## src/rtl/rs_encode_stream_in_ctrl.sv

```systemverilog
// Input-side controller of the RS block stream encoder.
// Accepts one request (block count) at a time, forwards the count to the
// output controller, then passes source data lines straight through to the
// line encoder, tagging the first and last line of every RS block.
//
// Handshake rule on every channel: a transfer happens in a cycle where
// valid and ready are both 1 at the rising clock edge. A producer keeps
// valid and its payload stable until that transfer. Ready never depends
// on this module's own valid output.
module rs_encode_stream_in_ctrl #(
  parameter int DATA_W          = 256,
  parameter int LINES_PER_BLOCK = 8,
  parameter int BLOCK_CNT_W     = 16
) (
  input  logic                   clk,
  input  logic                   rst,
  // request metadata from the source
  input  logic                   src_stream_encoder_req_val,
  input  logic [BLOCK_CNT_W-1:0] src_stream_encoder_req_num_blocks,
  output logic                   stream_encoder_src_req_rdy,
  // data lines from the source
  input  logic                   src_stream_encoder_req_data_val,
  input  logic [DATA_W-1:0]      src_stream_encoder_req_data,
  output logic                   stream_encoder_src_req_data_rdy,
  // lines to the line encoder
  output logic                   stream_encode_line_encode_val,
  output logic [DATA_W-1:0]      stream_encode_line_encode_data,
  output logic                   stream_encode_line_encode_first,
  output logic                   stream_encode_line_encode_last,
  input  logic                   line_encode_stream_encode_rdy,
  // metadata to the output controller
  output logic                   in_ctrl_out_ctrl_val,
  output logic [BLOCK_CNT_W-1:0] in_ctrl_out_ctrl_num_blocks,
  input  logic                   out_ctrl_in_ctrl_rdy,
  // FSM state, exposed for checkers (encoding of state_t)
  output logic [1:0]             debug_state
);

  localparam int LINE_CNT_W = (LINES_PER_BLOCK > 1) ? $clog2(LINES_PER_BLOCK) : 1;
  localparam logic [LINE_CNT_W-1:0] LAST_LINE = LINE_CNT_W'(LINES_PER_BLOCK - 1);

  typedef enum logic [1:0] {
    READY      = 2'd0,
    SEND_META  = 2'd1,
    PASS_LINES = 2'd2
  } state_t;

  state_t                 state, state_next;
  logic [LINE_CNT_W-1:0]  line_cnt;
  logic [BLOCK_CNT_W-1:0] block_cnt;
  logic [BLOCK_CNT_W-1:0] num_blocks;

  // Index of the final block of the request. Only used in PASS_LINES, where
  // num_blocks is at least 1, so the subtraction never wraps.
  logic [BLOCK_CNT_W-1:0] last_block;
  logic                   at_last_line;
  logic                   at_last_block;
  logic                   req_accept;
  logic                   line_xfer;

  assign last_block    = num_blocks - BLOCK_CNT_W'(1);
  assign at_last_line  = (line_cnt == LAST_LINE);
  assign at_last_block = (block_cnt == last_block);
  assign req_accept    = stream_encoder_src_req_rdy & src_stream_encoder_req_val;
  assign line_xfer     = stream_encode_line_encode_val & stream_encoder_src_req_data_rdy;

  assign in_ctrl_out_ctrl_num_blocks = num_blocks;
  assign debug_state                 = state;

  // State register.
  always_ff @(posedge clk) begin
    if (rst) begin
      state <= READY;
    end else begin
      state <= state_next;
    end
  end

  // Request latch and line/block counters.
  always_ff @(posedge clk) begin
    if (rst) begin
      num_blocks <= '0;
      line_cnt   <= '0;
      block_cnt  <= '0;
    end else if (req_accept) begin
      num_blocks <= src_stream_encoder_req_num_blocks;
      line_cnt   <= '0;
      block_cnt  <= '0;
    end else if (line_xfer) begin
      if (at_last_line) begin
        line_cnt  <= '0;
        block_cnt <= block_cnt + BLOCK_CNT_W'(1);
      end else begin
        line_cnt <= line_cnt + LINE_CNT_W'(1);
      end
    end
  end

  // Next-state and output decode.
  always_comb begin
    state_next                      = state;
    stream_encoder_src_req_rdy      = 1'b0;
    stream_encoder_src_req_data_rdy = 1'b0;
    stream_encode_line_encode_val   = 1'b0;
    stream_encode_line_encode_data  = src_stream_encoder_req_data;
    stream_encode_line_encode_first = 1'b0;
    stream_encode_line_encode_last  = 1'b0;
    in_ctrl_out_ctrl_val            = 1'b0;

    case (state)
      READY: begin
        stream_encoder_src_req_rdy = 1'b1;
        // A zero-block request is consumed here and produces nothing.
        if (src_stream_encoder_req_val && (src_stream_encoder_req_num_blocks != '0)) begin
          state_next = SEND_META;
        end
      end

      SEND_META: begin
        in_ctrl_out_ctrl_val = 1'b1;
        if (out_ctrl_in_ctrl_rdy) begin
          state_next = PASS_LINES;
        end
      end

      PASS_LINES: begin
        // Zero-latency pass-through; first/last qualified by valid.
        stream_encode_line_encode_val   = src_stream_encoder_req_data_val;
        stream_encoder_src_req_data_rdy = line_encode_stream_encode_rdy;
        stream_encode_line_encode_first = src_stream_encoder_req_data_val & (line_cnt == '0);
        stream_encode_line_encode_last  = src_stream_encoder_req_data_val & at_last_line;
        if (src_stream_encoder_req_data_val && line_encode_stream_encode_rdy &&
            at_last_line && at_last_block) begin
          state_next = READY;
        end
      end

      default: begin
        state_next                      = state_t'('x);
        stream_encoder_src_req_rdy      = 1'bx;
        stream_encoder_src_req_data_rdy = 1'bx;
        stream_encode_line_encode_val   = 1'bx;
        stream_encode_line_encode_data  = 'x;
        stream_encode_line_encode_first = 1'bx;
        stream_encode_line_encode_last  = 1'bx;
        in_ctrl_out_ctrl_val            = 1'bx;
      end
    endcase
  end

endmodule

```

## config.mk

```make
export PLATFORM = asap7
export DESIGN_NAME = rs_encode_stream_in_ctrl
export DESIGN_NICKNAME = d
export VERILOG_FILES = /design/src/rtl/rs_encode_stream_in_ctrl.sv
export SDC_FILE = /design/constraint.sdc
export NUM_CORES = 1
export LEC_CHECK = 0
export ABC_AREA = 1
export BUFFER_PORTS_ARGS = -buffer_cell BUFx2_ASAP7_75t_R
export CORE_AREA = 1 1 18.3 18.5
export CORNER = TC
export CTS_BUF_LIST = BUFx2_ASAP7_75t_R
export DETAILED_ROUTE_END_ITERATION = 6
export DIE_AREA = 0 0 19.3 19.5
export SLEW_MARGIN = 40
export SYNTH_ARGS = -nofsm -noshare
export SYNTH_HDL_FRONTEND = slang
export SYNTH_SLANG_ARGS = --single-unit
```

## constraint.sdc

```tcl
# times in ps, capacitances in fF
create_clock -name clk -period 470 [get_ports clk]
set_clock_uncertainty 5 [all_clocks]
set_input_delay 117.5 -clock clk [delete_from_list [all_inputs] [get_ports clk]]
set_output_delay 117.5 -clock clk [all_outputs]
set_load 1 [all_outputs]
```

==> results.md, run 1 <==
* Outcome: finished, final reports clean
* Worst hold path cell count at 2
* Hold/Removal Path Class: flop to flop
* Number of cells on the worst reg-to-reg path at 9
* Cell area after synthesis at approximately 55 sq um
* Xor-xnor portion of the synthesized cell area at 5.85%
* Clock tree from TritonCTS: done
* Sequential cell area fraction in the yosys report at 19.7%
* Total Routing Usage GR at under 10%
* Crit Path Class: flop to primary output
* Post-layout min period at ~380 ps
* Post-CTS setup buffer count at 0
* Area Growth Syn to Fin at -21.0%
* CP arrival at around 250 ps
* Total number of vias at around 3000
* Standard cell core area at between 200 and 300 sq um
* Area fraction in and, or, nand and nor cells after synthesis at 27.4%
* Later-pin clock latency in the skew report at approximately 54 ps
* Buffer type at the clock tree root: BUFx2_ASAP7_75t_R
* Count of cell types in the netlist at 28
* Number of cells after detailed placement at around 470
* Startpoint types: flop
* Total Die Area at 376 sq um
* Ratio of cells with drive above 1 in the final layout at a little over a third
* Remaining antenna violation count after routing at 0
* Drt pass-1 iters at 4
* Hpwl dp at just over 900 um
* Hold Worst Slack at just under 60 ps
* Via count of the first global-routing pass at ~2800
* Width of the die at slightly below 20 um
* Final Max Slew Viols at 0
* Compound-gate portion of the synthesized area at 7.58%
* Dominant synthesized flop cell: DFFHQNx1_ASAP7_75t_R
* Number of maximum-capacitance constraint violations at 0
* Post-route non-filler standard cell count at about 470
* Net count of the finished layout at just over 600
* Cells taking the most area after synthesis: BUFx2_ASAP7_75t_R 35%, DFFHQNx1_ASAP7_75t_R 20%, NAND2x1_ASAP7_75t_R 8.5%, XOR2x2_ASAP7_75t_R 4.7%, INVx1_ASAP7_75t_R 4.5%
* Slew margin rel. at approximately three fifths
* Required time reported for the critical path endpoint at roughly 350 ps
* Syn_area_per_cell at 0.0988 sq um
* IO Port Bufs at 45
* CTS H-tree depth at 2
* WL M3 at 368 um
* Post-CTS clock slew at the launch and capture registers of the worst setup and hold paths at 36 ps
* Post-synth top cells: 263 x BUFx2_ASAP7_75t_R, 56 x INVx1_ASAP7_75t_R, 53 x NAND2x1_ASAP7_75t_R, 37 x DFFHQNx1_ASAP7_75t_R, 19 x OA211x2_ASAP7_75t_R
* TritonCTS Sinks at 37
* I/O pin count at about 560
* Setup crit end kind: primary output
* Setup Viol. Count Final at 0
* First-pass GRT wire length at around 1600 um
* Fillcell total at 1192
* Share of Yosys cell area claimed by the top area cell type at between 30% and 40%
* Highest fanout seen on the critical path at 5
* Share of flip-flops with an asynchronous set or reset after synthesis at 0%
* GPL Wtd Cong at between 0.5 and 0.6
* RSZ-0062 raised after global routing: no
* Syn Inst Count at between 500 and 600
* Initial Util at 18.4%
* Transition time at the pin with the least slew margin at around 130 ps
* Total Neg Setup Slack at 0 ps
* Routed wire length per instance at 2.33 um
* Maximum achievable frequency at between 2 and 3 GHz
* Area after DPL at 42.8 sq um
* Total routed wire length on the M2 layer at approximately 290 um
* Register bit total from synthesis at 37
* Sum of M4 wire segment lengths after detailed routing at between 150 and 200 um
* Worst voltage drop across the vdd grid at roughly 0.99 mV
* Syn. warnings at 1
* Number of gates resized after cts at 0
* Antenna fix cells at 0
* Final hold violation count at 0
* Wire length after detailed routing at 1100 um
* Cell taking the most area after synthesis: BUFx2_ASAP7_75t_R
* Die extent in y at just under 20 um
* Via-to-Cell Ratio at 6.22
* Site Rows at 64
* First DRT Iteration DRCs at 54
* Remaining DRCs at 0
* Post-route cell area at 43.3 sq um
* Combinational family with the most area after synthesis: buffers and inverters
* Maximum number of pins on one net before global-route repair at 33
* Power per standard cell area at between 5000 and 6000 nW/um^2
* Adder-cell share of the synthesized area at 0%
* Net count of the mapped netlist at about 830
* Cts hold-fix bufs at 0
* Highest metal used: M7
* Fin crit share at between 80 and 90%
* CTS max path bufs at 2
* Clock buffer count from CTS at 5
* Static leakage at approximately 33 nW
* Cell with the most instances after synthesis: BUFx2_ASAP7_75t_R
* Total congestion overflow at 0
[worst max-delay path, stage by stage (launching register included)]
cell and delay (ps):
DFFHQNx1_ASAP7_75t_R 80, INVx1_ASAP7_75t_R 41, AND2x2_ASAP7_75t_R 33, AND3x1_ASAP7_75t_R 25
BUFx2_ASAP7_75t_R 20
[power by group]
part / switching [mW] / internal, mW / total [mW]
clock: 0.0309 / 0.0140 / 0.0449
combinational: 0.0385 / 0.0368 / 0.0753
sequential: 0.00604 / 0.0984 / 0.104
[cells by family (layout without fill, tap and decap cells)]
family	Yosys count	count (layout)
XOR/XNOR	20	20
AND/OR/NAND/NOR	142	142
AO/OA/AOI/OAI	36	36
flip-flops	37	37
buffers and inverters	320	111
[metal layers]
layer | vias to the layer above | track usage [%]
M7 | - | 0.698
M6 | 20 | 3.49
M5 | 168 | 2.59
M4 | 367 | 2.24
M3 | 146 | 5.04
M2 | 1210 | 5.09
M1 | 1039 | -
[flip-flops by register name, summed over array words and instances, names as in the netlist]
register                     flops
block_cnt                       16
line_cnt                         3
in_ctrl_out_ctrl_num_blocks     16
debug_state                      2
[through the flow]
| step | utilization [%] | setup slack (ps) | total power, mW |
|---|---|---|---|
| finish | 14.6 | 93.9 | 0.225 |
| global route | 14.6 | 79.8 | 0.234 |
| CTS | 14.6 | 88.2 | 0.228 |
| detailed placement | 14.4 | 69.9 | 0.185 |
| global placement | 14.4 | 72.1 | 0.185 |
| floorplan | - | 111 | 0.212 |
[layout by cell type (no fill, tap or decap)]
cell type	n
AOI211x1_ASAP7_75t_R	1
OR3x1_ASAP7_75t_R	3
NOR2x2_ASAP7_75t_R	4
OAI21x1_ASAP7_75t_R	6
AND3x1_ASAP7_75t_R	17
NAND2x1_ASAP7_75t_R	53
INVx2_ASAP7_75t_R	3
BUFx2_ASAP7_75t_R	51
AND3x2_ASAP7_75t_R	4
AND2x4_ASAP7_75t_R	1
AND4x1_ASAP7_75t_R	7
OR2x2_ASAP7_75t_R	1
NOR2x1_ASAP7_75t_R	16
AND5x1_ASAP7_75t_R	2
AOI21x1_ASAP7_75t_R	6
DFFHQNx1_ASAP7_75t_R	37
NOR3x2_ASAP7_75t_R	1
INVx1_ASAP7_75t_R	56
AO21x1_ASAP7_75t_R	3
XNOR2x2_ASAP7_75t_R	4
AND2x2_ASAP7_75t_R	12
OA21x2_ASAP7_75t_R	1
XOR2x2_ASAP7_75t_R	16
NOR3x1_ASAP7_75t_R	6
NAND2x2_ASAP7_75t_R	3
BUFx3_ASAP7_75t_R	1
NAND3x2_ASAP7_75t_R	3
NAND3x1_ASAP7_75t_R	9
OA211x2_ASAP7_75t_R	19
[final timing paths]
check                 start                         endpoint  slack [ps]
max          debug_state[1]  stream_encode_line_encode_first          94
min            block_cnt[4]                     block_cnt[4]          58
max reg2reg  debug_state[1]                    block_cnt[12]         137
min reg2reg    block_cnt[4]                     block_cnt[4]          58
[cell type report]
| class | instances | area [sq um] | share of cell area, % |
|---|---|---|---|
| clock buffer | 6 | 0.437 | 1.01 |
| clock inverter | 2 | 0.117 | 0.269 |
| inverter | 57 | 2.51 | 5.79 |
| multi-input combinational | 198 | 22.4 | 51.6 |
| sequential | 37 | 10.8 | 24.9 |
| tap | 128 | 3.73 | 8.61 |
| timing repair buffer | 46 | 3.37 | 7.77 |
Note: power is estimated with default switching activity, not from simulation.
==> run 2: changes to the inputs <==
Clock period 470 ps to 360 ps, I/O delays scaled along.
==> run 2 against run 1 <==
Against the previous run: worst hold slack worse by 20 ps; clock-buffer cell count decreased by 1; non-clock buffer count rose by 3; first-iteration DRC count shrank 46%; total power grew 32%; critical path type unchanged.
==> results.md, run 2 (synthesized netlist as in run 1, its figures left out) <==
* Remaining DRCs at 0 (unchanged)
* Hpwl dp at 947 um (was 928 um)
* Cell family with the largest share of critical-path delay: flip-flops (unchanged)
* Ordered list of cells on the worst path: INVx1 -> AND2x2 -> AND3x1 -> BUFx2 (unchanged)
* Total number of vias at 3010 (was 2950)
* I/O pin count at 558 (unchanged)
* Hold Worst Slack at 37.3 ps (was 57.6 ps)
* Post-CTS setup buffer count at 0 (unchanged)
* Setup crit end kind: primary output (unchanged)
* Outcome: finished, final reports clean (unchanged)
* Total Neg Setup Slack at 0 ps (unchanged)
* Post-layout min period at ~350 ps
* Remaining antenna violation count after routing at 0 (unchanged)
* Static leakage at 33.6 nW (was 33.0 nW)
* Maximum number of pins on one net before global-route repair at 33 (unchanged)
* Transition time at the pin with the least slew margin at 130 ps (was 134 ps)
* Worst voltage drop across the vdd grid at 1.50 mV (was 0.989 mV)
* GPL Wtd Cong at 0.513 (was 0.507)
* CP arrival at 251 ps (was 254 ps)
* Buffer type at the clock tree root: BUFx2_ASAP7_75t_R (unchanged)
* Via count of the first global-routing pass at 2900 (was 2835)
* Setup slack on the worst flop-to-flop path at 40 ps (was 137 ps)
* CTS H-tree depth at 2 (unchanged)
* Drt pass-1 iters at 2 (was 4)
* Via-to-Cell Ratio at 6.31 (was 6.22)
* Number of gates resized after cts at 0 (unchanged)
* Number of cells after detailed placement at 469 (was 466)
* First-pass GRT wire length at 1590 um (was 1550 um)
* RSZ-0062 raised after global routing: no (unchanged)
* Commonest non-fill, non-tap cells in the layout: 56 x INVx1_ASAP7_75t_R, 53 x NAND2x1_ASAP7_75t_R, 50 x BUFx2_ASAP7_75t_R, 36 x DFFHQNx1_ASAP7_75t_R, 19 x OA211x2_ASAP7_75t_R (was 56 x INVx1_ASAP7_75t_R, 53 x NAND2x1_ASAP7_75t_R, 51 x BUFx2_ASAP7_75t_R, 37 x DFFHQNx1_ASAP7_75t_R, 19 x OA211x2_ASAP7_75t_R)
* Crit-path slowest cell: DFFHQNx2_ASAP7_75t_R (was DFFHQNx1_ASAP7_75t_R)
* Width of the die at 19.3 um (unchanged)
* Wire length after detailed routing at 1130 um (was 1100 um)
* Slew margin rel. at 59.5% (was 58.2%)
* Number of logic stages on the critical path including buffering at 4 (unchanged)
* IO Port Bufs at 45 (unchanged)
* Post-route non-filler standard cell count at 477 (was 474)
* Startpoint types: flop (unchanged)
* Cts hold-fix bufs at 0 (unchanged)
* Die extent in y at 19.5 um (unchanged)
* Crit Path Class: flop to primary output (unchanged)
* Setup Viol. Count Final at 0 (unchanged)
* Setup slack of the critical path after layout at 14.2 ps (was 93.9 ps)
* Worst hold path cell count at 2 (unchanged)
* Net count of the finished layout at 626 (was 623)
* Total routed wire length on the M2 layer at 298 um (was 287 um)
* Antenna fix cells at 0 (unchanged)
* Clock tree from TritonCTS: done (unchanged)
* Total Routing Usage GR at 3.50% (was 3.44%)
* Total congestion overflow at 0 (unchanged)
* Site Rows at 64 (unchanged)
* Leading cell type in the layout, fill and taps excluded: INVx1_ASAP7_75t_R (unchanged)
* Final core utilization at 14.7% (was 14.6%)
* Fin crit share at a little over nine tenths
* Final Max Slew Viols at 0 (unchanged)
* Number of maximum-capacitance constraint violations at 0 (unchanged)
* Initial Util at 18.4% (unchanged)
* Clock buffer count from CTS at 5 (unchanged)
* Final hold violation count at 0 (unchanged)
* First DRT Iteration DRCs at 29 (was 54)
* Standard cell core area at 298 sq um (unchanged)
* Setup slack at placement at 4.95 ps (was 69.9 ps)
* Later-pin clock latency in the skew report at 56 ps (was 54 ps)
* Total Die Area at 376 sq um (unchanged)
* Total power after layout at 0.296 mW (was 0.225 mW)
* Post-CTS clock slew at the launch and capture registers of the worst setup and hold paths at 35 ps (was 36 ps)
* Number of cells on the worst reg-to-reg path at 10 (was 9)
* TritonCTS Sinks at 37 (unchanged)
* Max incr delay on CP at 82 ps (was 80 ps)
* Highest fanout seen on the critical path at 5 (unchanged)
* Sum of M4 wire segment lengths after detailed routing at 155 um (was 161 um)
* CTS max path bufs at 2 (unchanged)
* Buf+Inv Stages, Crit Path at 2 (unchanged)
* Area after DPL at 43.0 sq um (was 42.8 sq um)
* Ratio of cells with drive above 1 in the final layout at 36.7% (was 35.8%)
* Area Growth Syn to Fin at -20.5% (was -21.0%)
* Post-route cell area at 43.6 sq um (was 43.3 sq um)
* Power per standard cell area at 6790 nW/um^2 (was 5180 nW/um^2)
* Required time reported for the critical path endpoint at 265 ps (was 348 ps)
* WL M3 at 382 um (was 368 um)
* Maximum achievable frequency at approximately 2.9 GHz
* Routed wire length per instance at 2.36 um (was 2.33 um)
* Hold/Removal Path Class: input pin to flop (was flop to flop)
[run 2: cell count changes in the layout (fill, tap and decap cells not counted), sizes merged]
| cell | previous run | this run |
|---|---|---|
| BUF | 52 | 54 |
| INV | 59 | 60 |
[run 2: cell type report]
type                       count  area (sq um)
fill                        1191           254
multi-input combinational    198          22.4
sequential                    37          10.8
tap                          128          3.73
timing repair buffer          49          3.63
inverter                      57          2.51
clock buffer                   5         0.365
clock inverter                 3         0.204
[run 2: worst paths after layout]
path | endpoint | from
worst min-delay path | debug_state[1] | rst
worst min register to register | block_cnt[4] | block_cnt[4]
worst max-delay path | stream_encode_line_encode_first | debug_state[1]
worst max register to register | block_cnt[15] | block_cnt[0]
[run 2: per-layer routing]
metal,part of all wire [%],GRT usage (%)
M4,14,2.23
M6,8.2,3.49
M5,15,2.67
M2,26,5.17
M3,34,5.19
M7,2.3,0.698
[run 2: power breakdown]
| group | total [mW] | switching [mW] | leakage, nW | internal (mW) |
|---|---|---|---|---|
| Sequential | 0.136 | 0.00764 | 8.28 | 0.128 |
| Clock | 0.0607 | 0.0435 | 0.546 | 0.0172 |
| Combinational | 0.0994 | 0.0509 | 24.8 | 0.0485 |
| Total | 0.296 | 0.102 | 33.6 | 0.194 |
